### src/rtl/branch_resolve_unit.sv
// rtl/branch_resolve_unit.sv - EX-stage branch resolution, BTB write and fetch redirect
//
// Compares the outcome fetch predicted with the actual outcome of the
// instruction in EX. It produces a registered BTB write and a registered
// one-cycle fetch redirect on mispredict. After each redirect, it ignores EX
// for SQUASH_CYCLES cycles so that wrong-path instructions still in flight
// cannot resolve.
//
// Optional feature macro: BRU_PERF_CNT_EN (adds perf_ctrl_cnt / perf_mispred_cnt).
//
// Parameters:
//   XLEN           address/data width
//   SQUASH_CYCLES  length of the post-redirect squash window, 1..15
//
// Ports:
//   clk, reset            clock, synchronous active-high reset
//   ex_valid              EX holds a valid resolving instruction
//   ex_pc                 PC of the EX instruction
//   ex_is_branch          conditional branch
//   ex_is_jump            JAL/JALR
//   ex_taken              actual direction (1 for jumps)
//   ex_target             actual taken target
//   pred_taken            fetch predicted taken
//   pred_target           target fetch used when pred_taken=1
//   btb_update_en         BTB write strobe
//   btb_pc_update         PC to write
//   btb_target_actual     target to write
//   btb_is_branch_or_jmp  qualifier for the BTB write
//   redirect_valid        one-cycle fetch redirect pulse
//   redirect_pc           corrected fetch PC
//   squash_active         squash window active
//   perf_ctrl_cnt         (BRU_PERF_CNT_EN) accepted control instructions
//   perf_mispred_cnt      (BRU_PERF_CNT_EN) accepted mispredicts

module branch_resolve_unit #(
  parameter int XLEN          = 32,
  parameter int SQUASH_CYCLES = 2
) (
  input  logic            clk,
  input  logic            reset,
  input  logic            ex_valid,
  input  logic [XLEN-1:0] ex_pc,
  input  logic            ex_is_branch,
  input  logic            ex_is_jump,
  input  logic            ex_taken,
  input  logic [XLEN-1:0] ex_target,
  input  logic            pred_taken,
  input  logic [XLEN-1:0] pred_target,
  output logic            btb_update_en,
  output logic [XLEN-1:0] btb_pc_update,
  output logic [XLEN-1:0] btb_target_actual,
  output logic            btb_is_branch_or_jmp,
  output logic            redirect_valid,
  output logic [XLEN-1:0] redirect_pc,
  output logic            squash_active
`ifdef BRU_PERF_CNT_EN
  ,
  output logic [31:0]     perf_ctrl_cnt,
  output logic [31:0]     perf_mispred_cnt
`endif
);

  typedef enum logic {RUN, SQUASH} state_t;

  localparam logic [3:0] SQ_LOAD = 4'(SQUASH_CYCLES);

  state_t          state, state_n;
  logic [3:0]      sq_cnt, sq_cnt_n;

  logic            ctrl;
  logic            accept;
  logic            mispredict;
  logic [XLEN-1:0] fallthrough;
  logic [XLEN-1:0] correct_pc;

  logic            btb_en_n;
  logic [XLEN-1:0] btb_pc_n;
  logic [XLEN-1:0] btb_tgt_n;
  logic            btb_bj_n;
  logic            redir_n;
  logic [XLEN-1:0] redir_pc_n;

  // Resolution datapath. The fallthrough add wraps naturally at XLEN bits.
  always_comb begin
    ctrl        = ex_is_branch | ex_is_jump;
    accept      = ex_valid & (state == RUN);
    fallthrough = ex_pc + XLEN'(4);
    correct_pc  = (ctrl & ex_taken) ? ex_target : fallthrough;

    mispredict = 1'b0;
    if (ctrl) begin
      mispredict = (pred_taken != ex_taken) |
                   (pred_taken & ex_taken & (pred_target != ex_target));
    end else begin
      // A predicted-taken non-control instruction is a BTB alias hit;
      // fetch went the wrong way and must return to the fallthrough.
      mispredict = pred_taken;
    end
  end

  // Next-state and next-output logic.
  always_comb begin
    state_n    = state;
    sq_cnt_n   = sq_cnt;
    btb_en_n   = 1'b0;
    btb_pc_n   = btb_pc_update;
    btb_tgt_n  = btb_target_actual;
    btb_bj_n   = btb_is_branch_or_jmp;
    redir_n    = 1'b0;
    redir_pc_n = redirect_pc;

    case (state)
      RUN: begin
        if (accept & mispredict) begin
          state_n  = SQUASH;
          sq_cnt_n = SQ_LOAD;
        end
      end
      SQUASH: begin
        // The counter==1 cycle is the last squash cycle.
        sq_cnt_n = sq_cnt - 4'd1;
        if (sq_cnt == 4'd1) begin
          state_n = RUN;
        end
      end
      default: begin
        state_n  = RUN;
        sq_cnt_n = 4'd0;
      end
    endcase

    // Taken control instructions always refresh the BTB, whether or not
    // they mispredicted, so a wrong-target entry is corrected.
    if (accept & ctrl & ex_taken) begin
      btb_en_n  = 1'b1;
      btb_pc_n  = ex_pc;
      btb_tgt_n = ex_target;
      btb_bj_n  = 1'b1;
    end

    if (accept & mispredict) begin
      redir_n    = 1'b1;
      redir_pc_n = correct_pc;
    end
  end

  always_ff @(posedge clk) begin
    if (reset) begin
      state                <= RUN;
      sq_cnt               <= 4'd0;
      btb_update_en        <= 1'b0;
      btb_pc_update        <= '0;
      btb_target_actual    <= '0;
      btb_is_branch_or_jmp <= 1'b0;
      redirect_valid       <= 1'b0;
      redirect_pc          <= '0;
    end else begin
      state                <= state_n;
      sq_cnt               <= sq_cnt_n;
      btb_update_en        <= btb_en_n;
      btb_pc_update        <= btb_pc_n;
      btb_target_actual    <= btb_tgt_n;
      btb_is_branch_or_jmp <= btb_bj_n;
      redirect_valid       <= redir_n;
      redirect_pc          <= redir_pc_n;
    end
  end

  // The state register itself is the squash flag, so it rises with the
  // redirect pulse and drops after SQUASH_CYCLES cycles.
  assign squash_active = (state == SQUASH);

`ifdef BRU_PERF_CNT_EN
  always_ff @(posedge clk) begin
    if (reset) begin
      perf_ctrl_cnt    <= 32'd0;
      perf_mispred_cnt <= 32'd0;
    end else begin
      if (accept & ctrl) begin
        perf_ctrl_cnt <= perf_ctrl_cnt + 32'd1;
      end
      if (accept & mispredict) begin
        perf_mispred_cnt <= perf_mispred_cnt + 32'd1;
      end
    end
  end
`endif

endmodule

### config.mk
export PLATFORM = asap7
export DESIGN_NAME = branch_resolve_unit
export DESIGN_NICKNAME = d
export VERILOG_FILES = /design/src/rtl/branch_resolve_unit.sv
export SDC_FILE = /design/constraint.sdc
export NUM_CORES = 1
export LEC_CHECK = 0
export ABC_CLOCK_PERIOD_IN_PS = 470
export BUFFER_PORTS_ARGS = -buffer_cell BUFx2_ASAP7_75t_R
export CAP_MARGIN = 10
export CELL_PAD_IN_SITES_DETAIL_PLACEMENT = 0
export CELL_PAD_IN_SITES_GLOBAL_PLACEMENT = 1
export CORE_UTILIZATION = 40
export CORNER = TC
export DETAILED_ROUTE_END_ITERATION = 7
export GPL_TIMING_DRIVEN = 0
export PLACE_DENSITY = 0.89
export SLEW_MARGIN = 20
export SYNTH_ARGS = -nofsm -noshare
export SYNTH_HDL_FRONTEND = slang
export SYNTH_SLANG_ARGS = --single-unit
### constraint.sdc
# times in ps, capacitances in fF
create_clock -name clk -period 470 [get_ports clk]
set_input_delay 70.5 -clock clk [delete_from_list [all_inputs] [get_ports clk]]
set_output_delay 70.5 -clock clk [all_outputs]
set_load 5 [all_outputs]
---- Yosys cells after proc, flatten, opt, wreduce, memory -nomap -nowiden ----
Index checks and enable logic that the tools add are counted.
storage, ports and cells
  flip-flop bits (word level) ............. 104
  input bits .............................. 103
  output and inout bits ................... 100
  logic and storage cells ................. 32
operators by class
  $add $sub $neg .......................... 2
  eq/ne operators ......................... 4
  multiplexer cells ....................... 8
  bitwise logic cells ..................... 10
operators by type and width
  cell                                                    number
  adder 32 x 3 -> 32 bit (second input constant)          1
  two-way mux 32 bit                                      1
  inequality test 32 bit                                  1
  one-hot mux 4 bit (2 select lines)                      1
  bitwise AND 1 bit                                       7
  equality test 4 x 1 -> 1 bit (second input constant)    1
  two-way mux 1 bit                                       4
  two-way mux 4 bit                                       1
  subtractor 4 x 1 -> 4 bit (second input constant)       1
  inequality test 2 x 1 -> 1 bit (second input constant)  1
  OR 1 bit                                                2
  one-hot mux 1 bit (2 select lines)                      1
  inequality test 1 bit                                   1
  NOT 1 bit                                               1

---- Depth between registers and ports, before layout ----
Gate-level depths: netlist of the first run.
  depth after elaboration ................. 7
  gate-level depth with buffers ........... 8
  mapped depth without buffers ............ 6

---- Worst setup path after synthesis of the first run ----
No wires, ideal clock.
  path kind ............................... input-to-reg
  start point ............................. input ex_target[26]
  end point ............................... register sq_cnt[2]
  setup time .............................. 20.3 ps
  arrival ................................. 296.9 ps
  required time ........................... 449.7 ps
  path slack .............................. 152.8 ps
  stages on the path ...................... 8
  path buffers ............................ 2
  path through ............................ XNOR2x2 > AND4x1 > AND5x1 > AND4x1 > BUFx6f > AO21x2 > BUFx6f > AO32x2
on the way
  word-level cells in the longest chain between the ends .. 6
ends and longest elaborated chain
  item                                             line  text
  start: declaration                               46    input logic [XLEN-1:0] ex_target,
  inequality test 32 bit                           93    (pred_taken & ex_taken & (pred_target != ex_target));
  bitwise AND 1 bit                                93
  OR 1 bit                                         92    mispredict = (pred_taken != ex_taken) |
  two-way mux 1 bit                                91    if (ctrl) begin
  bitwise AND 1 bit                                114   if (accept & mispredict) begin
  inequality test 2 x 1 -> 1 bit (no source line)  --
  end signal: assignment                           159   sq_cnt <= sq_cnt_n;
  end: declaration                                 68    logic [3:0] sq_cnt, sq_cnt_n;
Every way passes these cells.
A chain may end at the register's enable or synchronous reset.

---- Final worst setup path of the first run ----
Same ends and word-level chain as after synthesis.

==> out/qor.txt, run 1 <==
CTS buffer count: 9
Post-synthesis xor/xnor area fraction: 5.59%
Total GRT Usage: 10.5%
Routed Antenna Nets: 0
Worst-Margin Slew: 94.8 ps
First-pass GRT wire length: 3980 um
Asr flop ratio synth: 0%
Post-synthesis simple-gate area fraction: 13.1%
Post-synthesis compound-gate area fraction: 37.4%
Critical Path Sink: sq_cnt[2]
CTS tree: built
Number of global-route vias before repair: 7574
Worst Path Buf+Inv: 3
Clock skew: 4.70 ps
Final period util: 61.5%
Place WS: 109 ps
Hold WC Path Type: in2reg
Pins Over Slew Limit: 0
ANT cells: 0
# IOs: 203
Max IR drop VDD: 1890 uV
Synth Instances: 770
Post-synthesis sequential area ratio: 32.0%
Final Hold Violating Endpoints: 0
R2r setup slk: 198 ps
Main flop type after synthesis: DFFHQNx1
Yosys warns: 1
Worst skew pair latency: 68 ps
Critical Path Source Type: primary input
Clock transition at path regs: 33 ps
Die height: 17.4 um
Sink count of the clock tree: 104
CP Cell Sequence: BUFx2 > XNOR2x2 > AND4x1 > AND5x1 > AND4x1 > BUFx6f > AO21x2 > BUFx6f > AO32x2
FF-to-FF Start: squash_active
DR vias: 8135
Arr. time, crit path: 345 ps
Synth area leaders: DFFHQNx1, OA211x2, AO21x1, INVx1, XOR2x2
Total gr overflow: 0
Routed wire length: 2690 um
Critical Path Source: ex_target[26]
P&R area growth vs syn: 21.3%
Synthesized area: 94.9 um2
Routability cong.: 0.585
Root Buffer: BUFx4
Number of remaining DRC errors: 0
CP Capture Type: register
1st-iter DRT viols: 178
Crit-path max cell delay: 45 ps
Distinct cells, synth: 44
Post-CTS setup buffer count: 0
Critical path required time: 526 ps
Power Density: 5930 nW/um2
Starting Density: 40.9%
Site row count: 56
Largest family of logic cells by synthesized area: compound AO/OA/AOI/OAI gates
Final net count: 1085
Peak Freq: 3460 MHz
Net Count, Synth: 873
MaxCap Viol Count: 0
Max clock buf depth: 2
CTS Hold Bufs: 0
Avg WL per Cell: 2.44 um
PortBufs: 201
Core Region: 232 um2
Pre-Repair DR Iteration Count: 4
Die area: 303 um2
Kind of critical path: in2reg
Critical Path Stages: 9
Share of cells above drive strength 1: 49.8%
Filler cell count: 1272
Leakage power: 99.1 nW
RSZ-0062 raised after global routing: no
CTS H-tree lvls: 3
Syn Area/Cell: 0.123 um2
Cell taking the most area after synthesis: DFFHQNx1
Post-synthesis adder-cell area fraction: 0%
Worst reg2reg path depth: 6
CP Max Fanout: 10
Setup-failing EPs final: 0
DP HPWL: 2180 um
Minimum clock period: 289 ps
Status: finished, final reports clean
Crit path max-delay family: simple AND/OR/NAND/NOR gates
Vias/cell: 7.40
Largest net degree at the start of global routing: 18
Share of the synthesized area in the top cell type: 32.0%
Yosys reg bits: 104
RR Endpoint: btb_pc_update[28]
Worst Slack Setup Final: 181 ps
Slew Limit Headroom: 70.4%
Setup_tns: 0 ps
Post-CTS resize count: 0
Crit path max-delay cell type: AND5x1
Die W: 17.4 um
==> layer usage <==
| layer | track usage [%] | wire, um | vias up |
|---|---|---|---|
| M7 | 0 | 0 | - |
| M6 | 0 | 3 | 0 |
| M5 | 4.53 | 174 | 4 |
| M4 | 3.44 | 293 | 145 |
| M3 | 19.3 | 1190 | 572 |
| M2 | 24.5 | 1030 | 4296 |
| M1 | - | - | 3118 |
==> worst min-delay path by stage <==
stage                                    start                     to  slack, ps  cells past startpoint
after global placement    btb_is_branch_or_jmp   btb_is_branch_or_jmp         54                      1
final                                 ex_pc[2]       btb_pc_update[2]         30                      2
after detailed placement  btb_is_branch_or_jmp   btb_is_branch_or_jmp         54                      1
after global routing             ex_target[22]  btb_target_actual[22]         26                      2
after floorplan           btb_is_branch_or_jmp   btb_is_branch_or_jmp         52                      1
after CTS                             ex_pc[0]       btb_pc_update[0]         29                      2
==> kinds of logic after synthesis <==
logic type             after synthesis
XOR/XNOR                            33
buffers and inverters              207
flip-flops                         104
AND/OR/NAND/NOR                    127
AO/OA/AOI/OAI                      299
==> cells in the final DEF (no fill, tap or decap), types with 14 or more instances in the layout <==
master,n
NOR2x1,24
DFFHQNx1,104
AOI21x1,14
AND2x2,15
BUFx2,247
OA211x2,97
AO21x1,80
AND4x1,15
INVx1,149
AND3x1,26
OA21x2,21
AO21x2,17
XOR2x2,22
==> area by class of cell <==
cell class | count | area, um2 | share of cell area, %
Multi-Input combinational cell | 459 | 53.2 | 46.2
Sequential cell | 104 | 30.3 | 26.3
Timing Repair Buffer | 201 | 14.7 | 12.7
Clock buffer | 13 | 1.75 | 1.52
Tap cell | 112 | 3.27 | 2.84
Buffer | 57 | 4.77 | 4.14
Clock inverter | 3 | 0.539 | 0.469
Inverter | 150 | 6.58 | 5.71
==> synthesized netlist by cell type (3+ instances only) <==
cell	number
INVx1	149
DFFHQNx1	104
OA211x2	97
AO21x1	80
BUFx2	45
AND3x1	26
NOR2x1	24
XOR2x2	22
OA21x2	21
AO21x2	17
AND2x2	15
AND4x1	15
AOI21x1	14
AO22x1	13
AOI22x1	13
OA31x2	12
AND5x1	11
NAND2x1	11
AOI211x1	10
XNOR2x2	10
BUFx6f	7
OAI21x1	7
OR2x2	7
OR4x1	5
BUFx3	4
NAND3x1	4
AO211x2	3
AO31x2	3
OR5x1	3
==> state kept, by name, summed over array words and instances, names as in the netlist <==
name and flops:
btb_pc_update 32, btb_update_en 1, sq_cnt 4, squash_active 1
redirect_valid 1, btb_target_actual 32, btb_is_branch_or_jmp 1, redirect_pc 32
==> stage by stage <==
step	power (W)	cell area (um2)	hold WS (ps)	instances	utilization (%)
global placement	0.000523	113	54.0	1083	48.6
CTS	0.000685	115	29.5	1099	49.6
finish	0.000682	115	30.5	1099	49.6
global route	0.000701	115	26.1	1099	49.6
detailed placement	0.000524	113	54.4	1083	48.6
floorplan	0.000460	94.9	52.2	770	-
==> worst reg2reg max path, stage by stage (launching register included) <==
cell and delay [ps]:
DFFHQNx1 54, BUFx2 30, AND2x2 35, BUFx2 44, BUFx2 43, AO21x1 26, OA211x2 27
==> report_power, final <==
group	switching (W)	internal (W)
Clock	0.0000944	0.0000752
Combinational	0.000119	0.0000980
Sequential	0.00000882	0.000287
(Power assumes the default switching activity.)
==> inputs of run 2 (changes only) <==
--- a/config.mk
+++ b/config.mk
@@ -5,16 +5,17 @@
 export SDC_FILE = /design/constraint.sdc
 export NUM_CORES = 1
 export LEC_CHECK = 0
-export ABC_CLOCK_PERIOD_IN_PS = 470
+export ABC_AREA = 1
+export ABC_CLOCK_PERIOD_IN_PS = 250
 export BUFFER_PORTS_ARGS = -buffer_cell BUFx2_ASAP7_75t_R
 export CAP_MARGIN = 10
 export CELL_PAD_IN_SITES_DETAIL_PLACEMENT = 0
 export CELL_PAD_IN_SITES_GLOBAL_PLACEMENT = 1
-export CORE_UTILIZATION = 40
+export CORE_UTILIZATION = 37
 export CORNER = TC
 export DETAILED_ROUTE_END_ITERATION = 7
 export GPL_TIMING_DRIVEN = 0
-export PLACE_DENSITY = 0.89
+export PLACE_DENSITY = 0.88
 export SLEW_MARGIN = 20
 export SYNTH_ARGS = -nofsm -noshare
 export SYNTH_HDL_FRONTEND = slang
==> constraint.sdc (replaced) <==
# times in ps, capacitances in fF
create_clock -name clk -period 250 [get_ports clk]
set_input_delay 37.5 -clock clk [delete_from_list [all_inputs] [get_ports clk]]
set_output_delay 37.5 -clock clk [all_outputs]
set_load 5 [all_outputs]
==> out/qor.txt, run 2 <==
CTS H-tree lvls: 3
Status: finished, final reports clean
RR Endpoint: btb_target_actual[21]
Worst-Margin Slew: 98.9 ps
Critical path required time: 308 ps
ANT cells: 0
Setup-failing EPs final: 0
Main flop type after synthesis: DFFHQNx1
Site row count: 58
First-pass GRT wire length: 3680 um
Total gr overflow: 0
Net Count, Synth: 864
Crit path max-delay cell type: DFFHQNx1
Routed Antenna Nets: 0
RSZ-0062 raised after global routing: no
Slew Limit Headroom: 69.1%
Most frequent cell after synthesis: INVx1
Distinct cells, synth: 29
Final Hold Violating Endpoints: 0
Pre-Repair DR Iteration Count: 4
Share of cells above drive strength 1: 46.2%
Power Density: 11100 nW/um2
Hold WC Path Type: in2reg
Hold depth: 3
Core Util, Final: 47.7%
DR vias: 7356
Yosys reg bits: 104
1st-iter DRT viols: 107
Final period util: 96.1%
Kind of critical path: reg2reg
Worst skew pair latency: 69 ps
Place WS: -53.1 ps
Filler cell count: 1304
PortBufs: 201
Yosys warns: 1
Sink count of the clock tree: 104
Die W: 17.7 um
Total power: 0.00130 W
Arr. time, crit path: 298 ps
Number of global-route vias before repair: 6900
Synth Instances: 761
Vias/cell: 6.34
Worst hold slack: 5.34 ps
Crit-path max cell delay: 68 ps
CTS tree: built
CP Cell Sequence: NAND2x1 > NOR2x1 > INVx3 > BUFx3 > AND3x1 > AO21x1
CP Max Fanout: 10
Minimum clock period: 240 ps
Cell taking the most area after synthesis: DFFHQNx1
MaxCap Viol Count: 0
Root Buffer: BUFx4
Starting Density: 37.3%
Worst Slack Setup Final: 9.69 ps
Final net count: 1142
Asr flop ratio synth: 0%
Max IR drop VDD: 4340 uV
Total GRT Usage: 9.32%
Share of the synthesized area in the top cell type: 33.1%
Hold EP: btb_pc_update[0]
Most frequent cells in the layout: BUFx2, INVx1, DFFHQNx1
# IOs: 203
Pins Over Slew Limit: 0
Routed wire length: 2450 um
Number of remaining DRC errors: 0
Leakage power: 102 nW
Die area: 315 um2
Core Region: 246 um2
Post-synthesis sequential area ratio: 33.1%
Most frequent cells after synthesis: INVx1, DFFHQNx1, OA21x2, NOR2x1, AOI21x1
Peak Freq: 4160 MHz
CP Capture Type: register
CTS buffer count: 9
Worst reg2reg path depth: 6
Die height: 17.7 um
Clock skew: 4.28 ps
Synthesized area: 91.7 um2
Largest net degree at the start of global routing: 18
Critical Path Source Type: register
Most common cell after layout, fill and taps aside: BUFx2
P&R area growth vs syn: 28.1%
Syn Area/Cell: 0.120 um2
Hold_sp: ex_pc[0]
Routability cong.: 0.558
DP HPWL: 1970 um
Avg WL per Cell: 2.11 um
FF-to-FF Start: squash_active
Synth area leaders: DFFHQNx1, OA21x2, INVx1, AOI21x1, NOR2x1
R2r setup slk: 10 ps
Max clock buf depth: 2
Clock transition at path regs: 33 ps
Largest regs: btb_pc_update (32), btb_target_actual (32), redirect_pc (32)
[run 2: cell types whose count changed after synthesis, sizes merged, moves of 33 or more]
| cell | before | now |
|---|---|---|
| OA211 | 97 | 0 |
| AO21 | 97 | 35 |
| OA21 | 21 | 81 |
| NAND2 | 11 | 45 |
| NOR2 | 25 | 59 |
| OAI21 | 7 | 41 |
| AOI21 | 14 | 47 |
[run 2: what timing repair did]
| item | in CTS | in global routing |
|---|---|---|
| hold buffers | 65 | 0 |
| gates resized for setup | 7 | 4 |
| setup buffers | 1 | 0 |
| setup endpoints to repair | 64 | 31 |
| pin swaps | 0 | 0 |
| endpoints found under the hold margin | 69 | 0 |
[run 2: where the power goes]
part / switching, W / total, W / internal (W)
combinational: 0.000220 / 0.000387 / 0.000167
clock: 0.000180 / 0.000367 / 0.000188
sequential: 0.0000155 / 0.000550 / 0.000535
[run 2: cells by family after synthesis]
group / share of synthesized area, %
XOR/XNOR: 7.05
AO/OA/AOI/OAI: 26.4
flip-flops: 33.1
AND/OR/NAND/NOR: 23.0
buffers and inverters: 10.4
[run 2: through the flow]
step	cells	TNS (ps)	instance area, um2
floorplan	761	0	91.7
detailed placement	1078	-3250	110
CTS	1160	0	117
global placement	1078	-3091	110
global route	1160	0	117
finish	1160	0	117
[run 2: cell type report]
| class | count | area, um2 | share of cell area [%] |
|---|---|---|---|
| multi-input combinational | 472 | 51.8 | 44.1 |
| sequential | 104 | 30.3 | 25.8 |
| timing repair buffer | 267 | 19.5 | 16.6 |
| inverter | 148 | 6.52 | 5.55 |
| tap | 116 | 3.38 | 2.88 |
| buffer | 37 | 3.25 | 2.77 |
| clock buffer | 14 | 2.27 | 1.94 |
| clock inverter | 2 | 0.437 | 0.372 |
[run 2: worst max path at each step]
stage                  start                     to  slack, ps
2_1_floorplan  squash_active  btb_target_actual[17]         13
3_3_place_gp    ex_is_branch  btb_target_actual[21]        -52
3_5_place_dp    ex_is_branch  btb_target_actual[24]        -53
5_1_grt        squash_active          squash_active        0.5
6_report       squash_active  btb_target_actual[21]         10
4_1_cts        squash_active  btb_target_actual[21]          7
[run 2: per-layer routing]
| layer | wire, um | up-vias | share of wire, % | track usage, % |
|---|---|---|---|---|
| M1 | - | 2965 | - | - |
| M2 | 1000 | 3848 | 41 | 22.2 |
| M3 | 1100 | 437 | 45 | 17.7 |
| M4 | 254 | 106 | 10 | 3.62 |
| M5 | 85 | 0 | 3.5 | 2.17 |
| M6 | 0 | 0 | 0 | 0 |
| M7 | 0 | - | 0 | 0 |
[run 2: critical path, delay by kind of cell (launching register included)]
family                 cells  cell delay, ps
AO/OA/AOI/OAI              1              16
buffers and inverters      2              66
flip-flops                 1              68
AND/OR/NAND/NOR            3              79
==> inputs of run 3 (changes only) <==
--- a/config.mk
+++ b/config.mk
@@ -16,6 +16,7 @@
 export DETAILED_ROUTE_END_ITERATION = 7
 export GPL_TIMING_DRIVEN = 0
 export PLACE_DENSITY = 0.88
+export SETUP_SLACK_MARGIN = 10.0
 export SLEW_MARGIN = 20
 export SYNTH_ARGS = -nofsm -noshare
 export SYNTH_HDL_FRONTEND = slang
==> out/qor.txt, run 3 (synthesis results as in run 2) <==
Clock transition at path regs: 34 ps
Multi-input gate area: 51.9 um2
Share of cells above drive strength 1: 46.5%
CP Max Fanout: 6
Hold_sp: ex_target[11]
Peak Freq: 4260 MHz
Hold WC Path Type: in2reg
Site row count: 58
ANT cells: 0
Routability cong.: 0.558
Largest net degree at the start of global routing: 18
R2r setup slk: 15 ps
Final period util: 94.0%
Routed Antenna Nets: 0
Total power: 0.00131 W
RR Endpoint: redirect_pc[14]
First-pass GRT wire length: 3690 um
Max clock buf depth: 2
MaxCap Viol Count: 0
Minimum clock period: 235 ps
DP Cell Count: 1078
Setup_tns: 0 ps
1st-iter DRT viols: 122
CTS tree: built
Worst skew pair latency: 68 ps
Pre-Repair DR Iteration Count: 3
P&R area growth vs syn: 28.8%
Avg WL per Cell: 2.11 um
PortBufs: 201
Worst-Margin Slew: 99.3 ps
Die area: 315 um2
Max IR drop VDD: 4370 uV
Largest regs: btb_pc_update (32), btb_target_actual (32), redirect_pc (32)
Slew Limit Headroom: 69.0%
Critical Path Source: squash_active
Setup-failing EPs final: 0
Routed wire length: 2460 um
Starting Density: 37.3%
Reg area: 30.3 um2
Final non-filler cell total: 1165
Total GRT Usage: 9.34%
Leakage power: 103 nW
Critical Path Source Type: register
Core Region: 246 um2
Arr. time, crit path: 292 ps
Die height: 17.7 um
Power Density: 11100 nW/um2
Most frequent cells in the layout: BUFx2, INVx1, DFFHQNx1
Worst reg2reg path depth: 7
Clock skew: 3.80 ps
# IOs: 203
Critical path required time: 307 ps
Final Hold Violating Endpoints: 0
Hold depth: 3
Vias/cell: 6.36
Status: finished, final reports clean
Root Buffer: BUFx4
Most common cell after layout, fill and taps aside: BUFx2
Final net count: 1147
Number of remaining DRC errors: 0
Total gr overflow: 0
RSZ-0062 raised after global routing: yes
DR vias: 7409
CP Capture Type: register
CTS buffer count: 9
Pins Over Slew Limit: 0
Hold EP: btb_target_actual[11]
CTS H-tree lvls: 3
Kind of critical path: reg2reg
Die W: 17.7 um
FF-to-FF Start: squash_active
Number of global-route vias before repair: 6919
Sink count of the clock tree: 104
DP HPWL: 1970 um
Filler cell count: 1305
-- run 3: cell types whose count changed in the layout (fill, tap and decap cells not counted), sizes merged --
| cell | previous run | this run |
|---|---|---|
| BUF | 318 | 323 |
-- run 3: critical path: stages, from the launching register on --
cell and delay (ps):
DFFHQNx1 66, NAND2x1 17, AO21x1 30, INVx1 15, OAI21x1 30, BUFx6f 31
AO21x1 23, NOR2x1 10
-- run 3: how the worst max path moves through the flow --
stage	end	slack [ps]	depth (start not counted)
after floorplan	btb_target_actual[17]	13	6
after global placement	btb_target_actual[21]	-52	7
after detailed placement	btb_target_actual[24]	-53	7
after CTS	btb_target_actual[2]	11	6
after global routing	redirect_pc[14]	6	7
final	redirect_pc[14]	15	7
-- run 3: metal layers --
layer  global-route usage [%]  wire (um)  vias up
M3                       17.7       1110      424
M5                       2.17         86        0
M7                          0          0        -
M1                          -          -     2975
M6                          0          0        0
M2                       22.2       1010     3901
M4                       3.62        248      109
-- run 3: final cells by class --
class | count | share of cell area (%)
timing repair buffer | 272 | 16.9
sequential | 104 | 25.7
clock inverter | 2 | 0.370
buffer | 37 | 2.80
multi-input combinational | 472 | 44.0
inverter | 148 | 5.52
tap | 116 | 2.86
clock buffer | 14 | 1.93
-- run 3: through the flow --
step,worst slack (ps),area [um2],hold slack [ps],util (%)
after detailed placement,-53.1,110,53.3,44.6
after global placement,-52.1,110,52.7,44.6
after CTS,11.1,118,3.31,47.8
final,15.0,118,4.33,48.0
after floorplan,12.8,91.7,44.6,-
after global routing,5.60,118,1.19,48.0
-- run 3: report_power, final --
part           switching [W]  total (W)  internal (W)
registers          0.0000155   0.000550      0.000535
logic               0.000221   0.000391      0.000170
clock network       0.000179   0.000367      0.000188
total               0.000416    0.00131      0.000892
-- run 3: what timing repair did --
action | CTS | global route
endpoints found under the hold margin | 69 | 0
cloned | 0 | 1
setup buffers | 3 | 2
gates resized for setup | 10 | 6
hold buffers | 65 | 0
setup endpoints to repair | 74 | 85
